File: config.mk
export PLATFORM = asap7
export DESIGN_NAME = m65c02_irq_timer
export DESIGN_NICKNAME = d
export VERILOG_FILES = /design/src/rtl/m65c02_irq_timer_pkg.sv /design/src/rtl/m65c02_prescaler.sv /design/src/rtl/m65c02_irq_timer.sv
export SDC_FILE = /design/constraint.sdc
export NUM_CORES = 1
export LEC_CHECK = 0
export ABC_CLOCK_PERIOD_IN_PS = 720
export BUFFER_PORTS_ARGS = -buffer_cell BUFx2_ASAP7_75t_R
export CORE_AREA = 1 1 12.3 12.5
export CORNER = TC
export CTS_BUF_LIST = BUFx4_ASAP7_75t_R
export CTS_CLUSTER_SIZE = 16
export DETAILED_ROUTE_END_ITERATION = 6
export DIE_AREA = 0 0 13.3 13.5
export GPL_TIMING_DRIVEN = 1
export PLACE_DENSITY = 0.67
export SLEW_MARGIN = 20
export SYNTH_ARGS = -nofsm -noshare
export SYNTH_HDL_FRONTEND = slang
export SYNTH_HIERARCHICAL = 1
export SYNTH_MINIMUM_KEEP_SIZE = 0
export SYNTH_SLANG_ARGS = --single-unit
File: constraint.sdc
# times in ps, capacitances in fF
create_clock -name Clk -period 720 [get_ports Clk]
set_input_delay 108 -clock Clk [delete_from_list [all_inputs] [get_ports Clk]]
set_output_delay 108 -clock Clk [all_outputs]
set_load 1 [all_outputs]
File: src/rtl/m65c02_irq_timer_pkg.sv
// Shared constants for the M65C02 interval timer / IRQ source.
// Holds the register offsets, the CTRL/STAT bit positions and the reset values.
package m65c02_irq_timer_pkg;

  // Register offsets (A[2:0])
  localparam logic [2:0] ADR_RLD_L = 3'd0;
  localparam logic [2:0] ADR_RLD_H = 3'd1;
  localparam logic [2:0] ADR_CTRL  = 3'd2;
  localparam logic [2:0] ADR_STAT  = 3'd3;
  localparam logic [2:0] ADR_PRE   = 3'd4;
  localparam logic [2:0] ADR_RSVD  = 3'd5;
  localparam logic [2:0] ADR_SWSET = 3'd6;
  localparam logic [2:0] ADR_SWCLR = 3'd7;

  // CTRL bits
  localparam int CTRL_EN   = 0;
  localparam int CTRL_AUTO = 1;
  localparam int CTRL_IE   = 2;

  // STAT bits
  localparam int STAT_TF  = 0;
  localparam int STAT_IRQ = 1;

  // Reset values
  localparam logic [7:0]  RST_BYTE = 8'h00;
  localparam logic [15:0] RST_WORD = 16'h0000;
  localparam logic        RST_BIT  = 1'b0;

endpackage

File: src/rtl/m65c02_prescaler.sv
// Loadable prescaler down-counter.
// Ports: Clk/nRstO clock and async active-low reset; en enables counting;
// load restarts the count from pre; tick is high while en=1 and the count is 0.
module m65c02_prescaler #(
  parameter int pPreWidth = 8
) (
  input  logic                 Clk,
  input  logic                 nRstO,
  input  logic                 en,
  input  logic                 load,
  input  logic [pPreWidth-1:0] pre,
  output logic                 tick
);

  logic [pPreWidth-1:0] cnt;

  assign tick = en & (cnt == '0);

  always_ff @(posedge Clk or negedge nRstO) begin
    if (!nRstO)       cnt <= '0;
    else if (load)    cnt <= pre;
    else if (en)      cnt <= tick ? pre : cnt - pPreWidth'(1);
  end

endmodule

File: src/rtl/m65c02_irq_timer.sv
// Memory-mapped interval timer and interrupt source for the M65C02 bus.
// Ports: Clk/nRstO bus clock and async active-low reset; Sel/Adr/WrStb/RdStb/DI
// bus access; DO combinational read data (0 when not selected); nIRQ_OE
// registered open-drain enable for nIRQ; TO one-cycle timeout pulse.
module m65c02_irq_timer
  import m65c02_irq_timer_pkg::*;
#(
  parameter int pCntWidth = 16,
  parameter int pPreWidth = 8
) (
  input  logic       Clk,
  input  logic       nRstO,
  input  logic       Sel,
  input  logic [2:0] Adr,
  input  logic       WrStb,
  input  logic       RdStb,
  input  logic [7:0] DI,
  output logic [7:0] DO,
  output logic       nIRQ_OE,
  output logic       TO
);

  logic [pCntWidth-1:0] rld, cnt;
  logic [7:0]           hlat;
  logic [pPreWidth-1:0] pre;
  logic                 en, auto_rld, ie, tf, swirq;
  logic                 wr, rd, wr_rldh, en_rise, tick, timeout;

  assign wr      = Sel & WrStb;
  assign rd      = Sel & RdStb;
  assign wr_rldh = wr && (Adr == ADR_RLD_H);
  assign en_rise = wr && (Adr == ADR_CTRL) && DI[CTRL_EN] && !en;

  // A reload write discards a coincident tick, so it must also mask the timeout.
  assign timeout = tick && (cnt == '0) && !wr_rldh;

  m65c02_prescaler #(.pPreWidth(pPreWidth)) u_pre (
    .Clk   (Clk),
    .nRstO (nRstO),
    .en    (en),
    .load  (wr_rldh | en_rise),
    .pre   (pre),
    .tick  (tick)
  );

  always_ff @(posedge Clk or negedge nRstO) begin
    if (!nRstO) begin
      rld      <= RST_WORD;
      cnt      <= RST_WORD;
      hlat     <= RST_BYTE;
      pre      <= RST_BYTE;
      en       <= RST_BIT;
      auto_rld <= RST_BIT;
      ie       <= RST_BIT;
      tf       <= RST_BIT;
      swirq    <= RST_BIT;
      nIRQ_OE  <= RST_BIT;
      TO       <= RST_BIT;
    end else begin
      if (wr) begin
        case (Adr)
          ADR_RLD_L: rld[7:0] <= DI;
          ADR_RLD_H: rld[pCntWidth-1:8] <= DI;
          ADR_CTRL: begin
            en       <= DI[CTRL_EN];
            auto_rld <= DI[CTRL_AUTO];
            ie       <= DI[CTRL_IE];
          end
          ADR_PRE:   pre   <= DI;
          ADR_SWSET: swirq <= 1'b1;
          ADR_SWCLR: swirq <= 1'b0;
          default: ;
        endcase
      end

      // Counter: a reload write takes the new high byte straight from DI.
      if (wr_rldh)
        cnt <= {DI, rld[7:0]};
      else if (tick) begin
        if (cnt != '0)    cnt <= cnt - pCntWidth'(1);
        else if (auto_rld) cnt <= rld;
      end

      // One-shot timeout stops the timer, overriding a same-cycle CTRL write.
      if (timeout && !auto_rld) en <= 1'b0;

      // Set beats a same-cycle clear.
      if (timeout)
        tf <= 1'b1;
      else if (wr && (Adr == ADR_STAT) && DI[STAT_TF])
        tf <= 1'b0;

      // Snapshot the high byte with the low-byte read so a 16-bit read is coherent.
      if (rd && (Adr == ADR_RLD_L)) hlat <= cnt[pCntWidth-1:8];

      TO      <= timeout;
      nIRQ_OE <= (tf & ie) | swirq;
    end
  end

  always_comb begin
    DO = 8'h00;
    if (Sel) begin
      case (Adr)
        ADR_RLD_L: DO = cnt[7:0];
        ADR_RLD_H: DO = hlat;
        ADR_CTRL:  DO = {5'b0, ie, auto_rld, en};
        ADR_STAT:  DO = {6'b0, nIRQ_OE, tf};
        ADR_PRE:   DO = pre;
        default:   DO = 8'h00;
      endcase
    end
  end

endmodule

==> out/results.ini, run 1 <==
[worst_setup_path]
cp_max_fo = 18
path_common_cell = INVx1
cp-start-kind = input pin
crit_required_ps = 764
rrSetupSlack_ps = 332
critPathBufInv = 3
cp.arrival_ps = 511
r2r-end = cnt[8]$_DFFE_PN0P_
cp_cell_sequence = BUFx2 -> INVx1 -> OR5x1 -> NAND2x1 -> INVx1 -> AND2x2 -> AO221x1 -> NOR2x1
r2r_start = en$_DFFE_PN0P_
critPathTopFamily = simple AND/OR/NAND/NOR gates
slowest_stage = NAND2x1
critPathLaunch = Adr[0]
r2r_cells = 6
end_kind = flip-flop
cp_slowest_stage_delay_ps = 97
criticalPathCategory = input pin to flip-flop

[routing]
avgViaCountPerCell = 6.93
wire_per_inst_um = 2.04
drt-initial-drc-count = 91
ant_nets = 0
vias = 3901
drcViolationCount = 0
wirelength_um = 1150
drtPass1Iterations = 4

[timing]
slew_violations = 0
final-hold-violation-count = 0
setup_viol = 0
setup_tns_ps = 0
rsz0062_at_grt = no
tightestPinTransition_ps = 210
skew_ps = 4.40
slew_headroom = 0.343
finalCritPeriodShare = 0.649
finalCriticalPeriod_ps = 467
hold_ws_ps = 53.4
fmax_mhz = 2140

[hold_path]
hold_class = flip-flop to flip-flop
whs_path_depth = 1
holdCritStartpoint = swirq$_DFFE_PN0P_
worstHoldEndpoint = nIRQ_OE$_DFF_PN0_

[run_status]
status = completed

[clock_network]
clk_latency_ps = 63
cts_hold_buf = 0
cts_buffer_depth = 2
cts_max_level = 3
cts_num_sinks = 63
cts.root.buffer_cell = BUFx4
cts_setup_buffers = 0
cts_made_buffers = 9
cts_tree = done
post_cts_resized = 0
path_clk_slew_ps = 21

[global_route]
track_usage = 0.0812
grt.overflow.total = 0
grt_max_degree = 64
grt_first_pass_wirelength_um = 1840
grt_pass1_vias = 3627

[run]
drv_cap = 0

[cells_and_area]
final_cell_count_no_fill = 563
drive_gt1_frac = 0.246
finalCoreUtilization = 0.490
diodes = 0
syn_to_final_growth_pct = 11.2
finish.instance_area_um2 = 62.4
finalNetCount = 491

[floorplanning]
io_pins = 26
core_area_um2 = 127
die_height_um = 13.5
die_x_um = 13.3
start_util = 0.440
row_count = 42
dieArea_um2 = 180

[synthesis]
syn_area_um2 = 56.1
synth.yosys.seq_area_share = 0.426
synth_top_area_cell = DFFASRHQNx1
synthCells = 401
syn_area_per_cell_um2 = 0.140
synth.area.top_cells = DFFASRHQNx1 43%, AO21x1 6.9%, AND2x2 5.8%
yosys_warnings = 33
yosysTopAreaCellShare = 0.426
ys_ff_latch = 63
yosysUniqueCellTypes = 41

[placed_design]
placed_cells_incl_taps = 548
dpl-instance-area_um2 = 61.0
hpwl_um = 823
gp_congestion = 0.566
io_buffers = 25

[pwr]
ir_worst_vdd_v = 0.00359
p_per_area_nw_per_um2 = 4830
leakagePower_nw = 41.2

-- cell families (layout without fill, tap and decap cells) --
family	after synthesis	count (layout)	share of synthesized area
AOI/OAI and AO/OA	121	121	0.256
and+or+nand+nor	140	140	0.234
other	2	63	0.00156
xor gates and xnor gates	2	2	0.00572
buffers and inverters	73	90	0.0764
DFF	63	63	0.426
-- metal layers --
| layer | wire length, um | vias up | part of all wire | global-route usage |
|---|---|---|---|---|
| M7 | 0 | - | 0 | 0 |
| M6 | 0 | 0 | 0 | 0 |
| M5 | 21 | 0 | 0.018 | 0.0242 |
| M4 | 90 | 17 | 0.078 | 0.0218 |
| M3 | 546 | 206 | 0.47 | 0.153 |
| M2 | 491 | 2200 | 0.43 | 0.200 |
| M1 | - | 1478 | - | - |
-- per-stage QoR --
step	power (mW)	setup slack, ps
floorplan	0.222	304
global placement	0.236	201
detailed placement	0.238	193
CTS	0.303	264
global route	0.313	245
finish	0.301	253
-- Yosys cell counts (all sizes together) --
library cell,number
OAI22,17
AO21,45
OA211,7
BUF,24
OAI21,3
AO33,1
OR5,1
NOR3,1
AO221,1
OR3,11
AO22,3
NAND3,1
AND5,2
OA22,2
AND4,17
AOI21,8
OR2,6
AND3,13
AND2,37
INV,49
AO32,7
AOI221,3
TIEHI,2
AOI22,2
AOI211,9
XOR2,2
AO211,1
NAND2,23
NOR2,25
OR4,3
OA31,1
DFFASRHQN,63
OA21,11
-- worst max path at each step --
stage	slack, ps	end	cells after the start
final	253	u_pre/cnt[1]$_DFFE_PN0P_	8
after global placement	201	u_pre/cnt[1]$_DFFE_PN0P_	8
after global routing	245	u_pre/cnt[1]$_DFFE_PN0P_	8
after floorplan	304	u_pre/cnt[1]$_DFFE_PN0P_	11
after detailed placement	193	u_pre/cnt[1]$_DFFE_PN0P_	8
after CTS	264	u_pre/cnt[1]$_DFFE_PN0P_	8
-- sequential cells by signal, indices dropped and copies added, names as in the netlist --
name and count:
cnt 16, tf 1, swirq 1, TO 1, rld 16, en 1, hlat 8, pre 8
ie 1, u_pre/cnt 8, auto_rld 1, nIRQ_OE 1
-- report_power, final --
part	internal [mW]	switching, mW	total, mW
Clock	0.0291	0.0367	0.0659
Combinational	0.0432	0.0399	0.0831
Sequential	0.124	0.0288	0.152
Total	0.196	0.105	0.301
-- final cells by class --
type,instances,area (um2)
timing repair buffer,26,1.91
tie,63,2.76
sequential,63,23.9
clock buffer,11,1.12
clock inverter,4,0.277
tap,84,2.45
inverter,49,2.16
fill,696,65.0
multi-input combinational,263,27.8
-- cell usage in the layout (no fill, tap or decap), types with 4 or more instances in the layout --
cell type and count:
BUFx4 11, AO21x1 44, AOI211x1 9, AO32x1 7, AOI21x1 8, DFFASRHQNx1 63, OR3x1 11, OAI22x1 17
NAND2x1 21, AND4x2 4, OA21x2 11, AND3x1 13, AND2x2 37, INVx1 48, BUFx2 25, OA211x2 7
AND4x1 13, TIEHIx1 63, OR2x2 5, NOR2x1 25
Power figures use the tool's default switching activity.
==> run 2, diff against run 1 <==
--- a/config.mk
+++ b/config.mk
@@ -5,7 +5,7 @@
 export SDC_FILE = /design/constraint.sdc
 export NUM_CORES = 1
 export LEC_CHECK = 0
-export ABC_CLOCK_PERIOD_IN_PS = 720
+export ABC_CLOCK_PERIOD_IN_PS = 390
 export BUFFER_PORTS_ARGS = -buffer_cell BUFx2_ASAP7_75t_R
 export CORE_AREA = 1 1 12.3 12.5
 export CORNER = TC
@@ -14,7 +14,7 @@
 export DETAILED_ROUTE_END_ITERATION = 6
 export DIE_AREA = 0 0 13.3 13.5
 export GPL_TIMING_DRIVEN = 1
-export PLACE_DENSITY = 0.67
+export PLACE_DENSITY = 0.7
 export SLEW_MARGIN = 20
 export SYNTH_ARGS = -nofsm -noshare
 export SYNTH_HDL_FRONTEND = slang
==> constraint.sdc (replaced) <==
# times in ps, capacitances in fF
create_clock -name Clk -period 390 [get_ports Clk]
set_input_delay 58.5 -clock Clk [delete_from_list [all_inputs] [get_ports Clk]]
set_output_delay 58.5 -clock Clk [all_outputs]
set_load 1 [all_outputs]
==> out/results.ini, run 2 (same netlist as run 1, synthesis figures left out) <==
[run_status]
status = completed

[clock_network]
clk_latency_ps = 62
cts_hold_buf = 0
cts_buffer_depth = 2
cts_made_buffers = 9
cts.root.buffer_cell = BUFx4
post_cts_resized = 0
cts_max_level = 3
cts_num_sinks = 63
cts_tree = done
path_clk_slew_ps = 21
cts_setup_buffers = 0

[worst_setup_path]
criticalPathCategory = flip-flop to flip-flop
r2r-end = cnt[5]$_DFFE_PN0P_
r2r_cells = 5
rrSetupSlack_ps = 49
cp-start-kind = flip-flop
cp_max_fo = 15
crit_required_ps = 434
r2r_start = cnt[1]$_DFFE_PN0P_
cp.arrival_ps = 385
end_kind = flip-flop

[cells_and_area]
finalNetCount = 500
nFillCells = 689
seqCellArea_um2 = 23.9
finish.instance_area_um2 = 63.2
drive_gt1_frac = 0.262
syn_to_final_growth_pct = 12.6
finalCoreUtilization = 0.496
reg.largest.list = cnt x16, rld x16
final_cell_mix = 63 x DFFASRHQNx1, 63 x TIEHIx1, 48 x INVx1, 44 x AO21x1, 37 x AND2x2
diodes = 0
multiInputGateArea_um2 = 27.8

[timing]
finalCriticalPeriod_ps = 341
final-hold-violation-count = 0
hold_ws_ps = 18.0
slew_violations = 0
fmax_mhz = 2930
finalCritPeriodShare = 0.874
slew_headroom = 0.488
fin_ws_ps = 49.0
rsz0062_at_grt = no
setup_viol = 0
skew_ps = 4.65
tightestPinTransition_ps = 164
setup_tns_ps = 0

[routing]
top_layer_used = M5
ant_nets = 0
m2_length_um = 474
wirelength_um = 1150
m3WireLength_um = 560
vias = 3991
drtPass1Iterations = 3
routed-wl-m4_um = 94
drcViolationCount = 0
wire_per_inst_um = 2.01
drt-initial-drc-count = 78
avgViaCountPerCell = 6.97

[floorplanning]
row_count = 42
core_area_um2 = 127
die_height_um = 13.5
die_x_um = 13.3
io_pins = 26
start_util = 0.440
dieArea_um2 = 180

[pwr]
p_per_area_nw_per_um2 = 8770
leakagePower_nw = 42.4
ir_worst_vdd_v = 0.00484

[placed_design]
dpl-instance-area_um2 = 61.8
dp_worst_setup_slack_ps = 21.0
hpwl_um = 848
io_buffers = 25
gp_congestion = 0.584

[global_route]
grt_max_degree = 36
grt_first_pass_wirelength_um = 1830
grt.overflow.total = 0
track_usage = 0.0806
grt_pass1_vias = 3551

[hold_path]
hold_class = input pin to asynchronous set/reset pin

[run]
drv_cap = 0

[run 2: cell count changes in the layout (fill, tap and decap cells not counted), sizes merged]
cell and change:
INV +2, BUF +8
[run 2: final cells by class]
type / instances / share of cell area
clock buffer: 10 / 0.0162
clock inverter: 6 / 0.00554
inverter: 49 / 0.0342
multi-input combinational: 263 / 0.441
sequential: 63 / 0.378
tap: 84 / 0.0388
tie: 63 / 0.0436
timing repair buffer: 35 / 0.0427
[run 2: through the flow]
step	total power, mW	instances
floorplan	0.409	462
global placement	0.437	557
detailed placement	0.440	557
CTS	0.555	573
global route	0.575	573
finish	0.554	573
[run 2: metal layers]
metal  vias up  GRT usage
M1        1497          -
M2        2258      0.199
M3         213      0.154
M4          23     0.0168
M5           0     0.0269
M6           0          0
M7           -          0
[run 2: power by group]
| group | leakage [nW] | internal (mW) | total, mW | switching, mW |
|---|---|---|---|---|
| Sequential | 11.1 | 0.228 | 0.280 | 0.0517 |
| Clock | 1.50 | 0.0496 | 0.118 | 0.0682 |
| Combinational | 29.8 | 0.0813 | 0.156 | 0.0751 |
| Total | 42.4 | 0.359 | 0.554 | 0.195 |
[run 2: how the worst max path moves through the flow]
| stage | from | end | slack, ps |
|---|---|---|---|
| final | cnt[1]$_DFFE_PN0P_ | cnt[5]$_DFFE_PN0P_ | 49 |
| after global routing | cnt[1]$_DFFE_PN0P_ | cnt[5]$_DFFE_PN0P_ | 46 |
| after CTS | cnt[1]$_DFFE_PN0P_ | cnt[5]$_DFFE_PN0P_ | 55 |
| after detailed placement | Adr[1] | u_pre/cnt[0]$_DFFE_PN0P_ | 21 |
| after global placement | Adr[1] | u_pre/cnt[0]$_DFFE_PN0P_ | 28 |
| after floorplan | Adr[1] | u_pre/cnt[1]$_DFFE_PN0P_ | 24 |
[run 2: critical path, stage by stage, from the launching register on]
cell         delay (ps)
DFFASRHQNx1          85
AND4x2               58
AND2x2               39
AO21x1               67
AO22x1               43
AO22x1               24
==> run 3, diff against run 2 <==
--- a/config.mk
+++ b/config.mk
@@ -7,14 +7,16 @@
 export LEC_CHECK = 0
 export ABC_CLOCK_PERIOD_IN_PS = 390
 export BUFFER_PORTS_ARGS = -buffer_cell BUFx2_ASAP7_75t_R
+export CELL_PAD_IN_SITES_DETAIL_PLACEMENT = 0
+export CELL_PAD_IN_SITES_GLOBAL_PLACEMENT = 1
 export CORE_AREA = 1 1 12.3 12.5
 export CORNER = TC
 export CTS_BUF_LIST = BUFx4_ASAP7_75t_R
-export CTS_CLUSTER_SIZE = 16
+export CTS_CLUSTER_SIZE = 30
 export DETAILED_ROUTE_END_ITERATION = 6
 export DIE_AREA = 0 0 13.3 13.5
 export GPL_TIMING_DRIVEN = 1
-export PLACE_DENSITY = 0.7
+export PLACE_DENSITY = 0.81
 export SLEW_MARGIN = 20
 export SYNTH_ARGS = -nofsm -noshare
 export SYNTH_HDL_FRONTEND = slang
==> out/results.ini, run 3 (same netlist as run 1, synthesis figures left out) <==
[run_status]
status = completed

[worst_setup_path]
r2r_start = cnt[1]$_DFFE_PN0P_
end_kind = flip-flop
cp.arrival_ps = 385
cp-start-kind = flip-flop
r2r-end = cnt[5]$_DFFE_PN0P_
cp_cell_sequence = AND4x2 -> AND2x2 -> AO21x1 -> AO22x1 -> AO22x1
slowest_stage = DFFASRHQNx1
r2r_cells = 5
cp_slowest_stage_delay_ps = 84
criticalPathCategory = flip-flop to flip-flop
critPathTopFamily = compound AO/OA/AOI/OAI gates
cp_max_fo = 15
critPathBufInv = 0
rrSetupSlack_ps = 49
crit_required_ps = 434
path_common_cell = AO22x1

[clock_network]
post_cts_resized = 0
cts_made_buffers = 9
path_clk_slew_ps = 20
cts_hold_buf = 0
cts.root.buffer_cell = BUFx4
cts_buffer_depth = 2
clk_latency_ps = 62
cts_num_sinks = 63
cts_max_level = 3
cts_setup_buffers = 0
cts_tree = done

[floorplanning]
row_count = 42
io_pins = 26
core_area_um2 = 127
die_height_um = 13.5
die_x_um = 13.3
start_util = 0.440
dieArea_um2 = 180

[cells_and_area]
multiInputGateArea_um2 = 27.8
seqCellArea_um2 = 23.9
finalCoreUtilization = 0.499
syn_to_final_growth_pct = 13.2
drive_gt1_frac = 0.265
nFillCells = 688
final_cell_count_no_fill = 575
final_cell_mix = 63 x DFFASRHQNx1, 63 x TIEHIx1, 48 x INVx1, 44 x AO21x1, 37 x AND2x2
finalNetCount = 502
diodes = 0
reg.largest.list = cnt x16, rld x16

[routing]
drcViolationCount = 0
ant_nets = 0
wirelength_um = 1180
vias = 4060
drt-initial-drc-count = 94
avgViaCountPerCell = 7.06
drtPass1Iterations = 4
wire_per_inst_um = 2.06

[run]
drv_cap = 0

[global_route]
grt_max_degree = 64
grt_first_pass_wirelength_um = 1880
grt_pass1_vias = 3618
track_usage = 0.0828
grt.overflow.total = 0

[pwr]
p_per_area_nw_per_um2 = 8940
leakagePower_nw = 43.1
ir_worst_vdd_v = 0.00530
total_power_mw = 0.568

[timing]
finalCritPeriodShare = 0.874
tightestPinTransition_ps = 217
final-hold-violation-count = 0
slew_headroom = 0.321
skew_ps = 4.00
setup_viol = 0
finalCriticalPeriod_ps = 341
hold_ws_ps = 20.7
fmax_mhz = 2930
slew_violations = 0
rsz0062_at_grt = no
setup_tns_ps = 0

[hold_path]
whs_path_depth = 2
hold_class = input pin to flip-flop
holdCritStartpoint = DI[3]
worstHoldEndpoint = pre[3]$_DFFE_PN0P_

[placed_design]
io_buffers = 25
gp_congestion = 0.587
hpwl_um = 866
placed_cells_incl_taps = 559

run 3: final cells by class:
type / count / area share
clock inverter: 2 / 0.00184
sequential: 63 / 0.376
tap: 84 / 0.0386
inverter: 49 / 0.0340
clock buffer: 14 / 0.0225
tie: 63 / 0.0434
timing repair buffer: 37 / 0.0452
multi-input combinational: 263 / 0.438
run 3: how the worst max path moves through the flow:
stage / start / to / slack, ps / cells past startpoint
3_5_place_dp: Adr[1] / u_pre/cnt[0]$_DFFE_PN0P_ / 21 / 10
6_report: cnt[1]$_DFFE_PN0P_ / cnt[5]$_DFFE_PN0P_ / 49 / 5
2_1_floorplan: Adr[1] / u_pre/cnt[1]$_DFFE_PN0P_ / 24 / 11
5_1_grt: cnt[1]$_DFFE_PN0P_ / cnt[5]$_DFFE_PN0P_ / 43 / 5
3_3_place_gp: Adr[1] / u_pre/cnt[0]$_DFFE_PN0P_ / 28 / 10
4_1_cts: cnt[1]$_DFFE_PN0P_ / cnt[5]$_DFFE_PN0P_ / 55 / 5
run 3: metrics by stage:
| step | setup slack [ps] | cell area (um2) |
|---|---|---|
| floorplan | 23.8 | 58.8 |
| global placement | 28.1 | 62.0 |
| detailed placement | 20.9 | 62.0 |
| CTS | 55.4 | 63.5 |
| global route | 42.7 | 63.5 |
| finish | 49.2 | 63.5 |
run 3: routing by layer:
layer	vias to the layer above	wire, um	global-route usage
M1	1501	-	-
M2	2338	483	0.200
M3	198	582	0.160
M4	23	91	0.0179
M5	0	26	0.0295
M6	0	0	0
M7	-	0	0
run 3: power breakdown:
group | internal (mW) | switching [mW] | total [mW]
clock | 0.0650 | 0.0653 | 0.130
sequential | 0.228 | 0.0516 | 0.280
combinational | 0.0817 | 0.0762 | 0.158
run 3: worst reg2reg max path: cells and delay by family (launching register included):
| family | cells | stage delay [ps] |
|---|---|---|
| AOI/OAI and AO/OA | 3 | 139 |
| and+or+nand+nor | 2 | 101 |
| DFF | 1 | 84 |
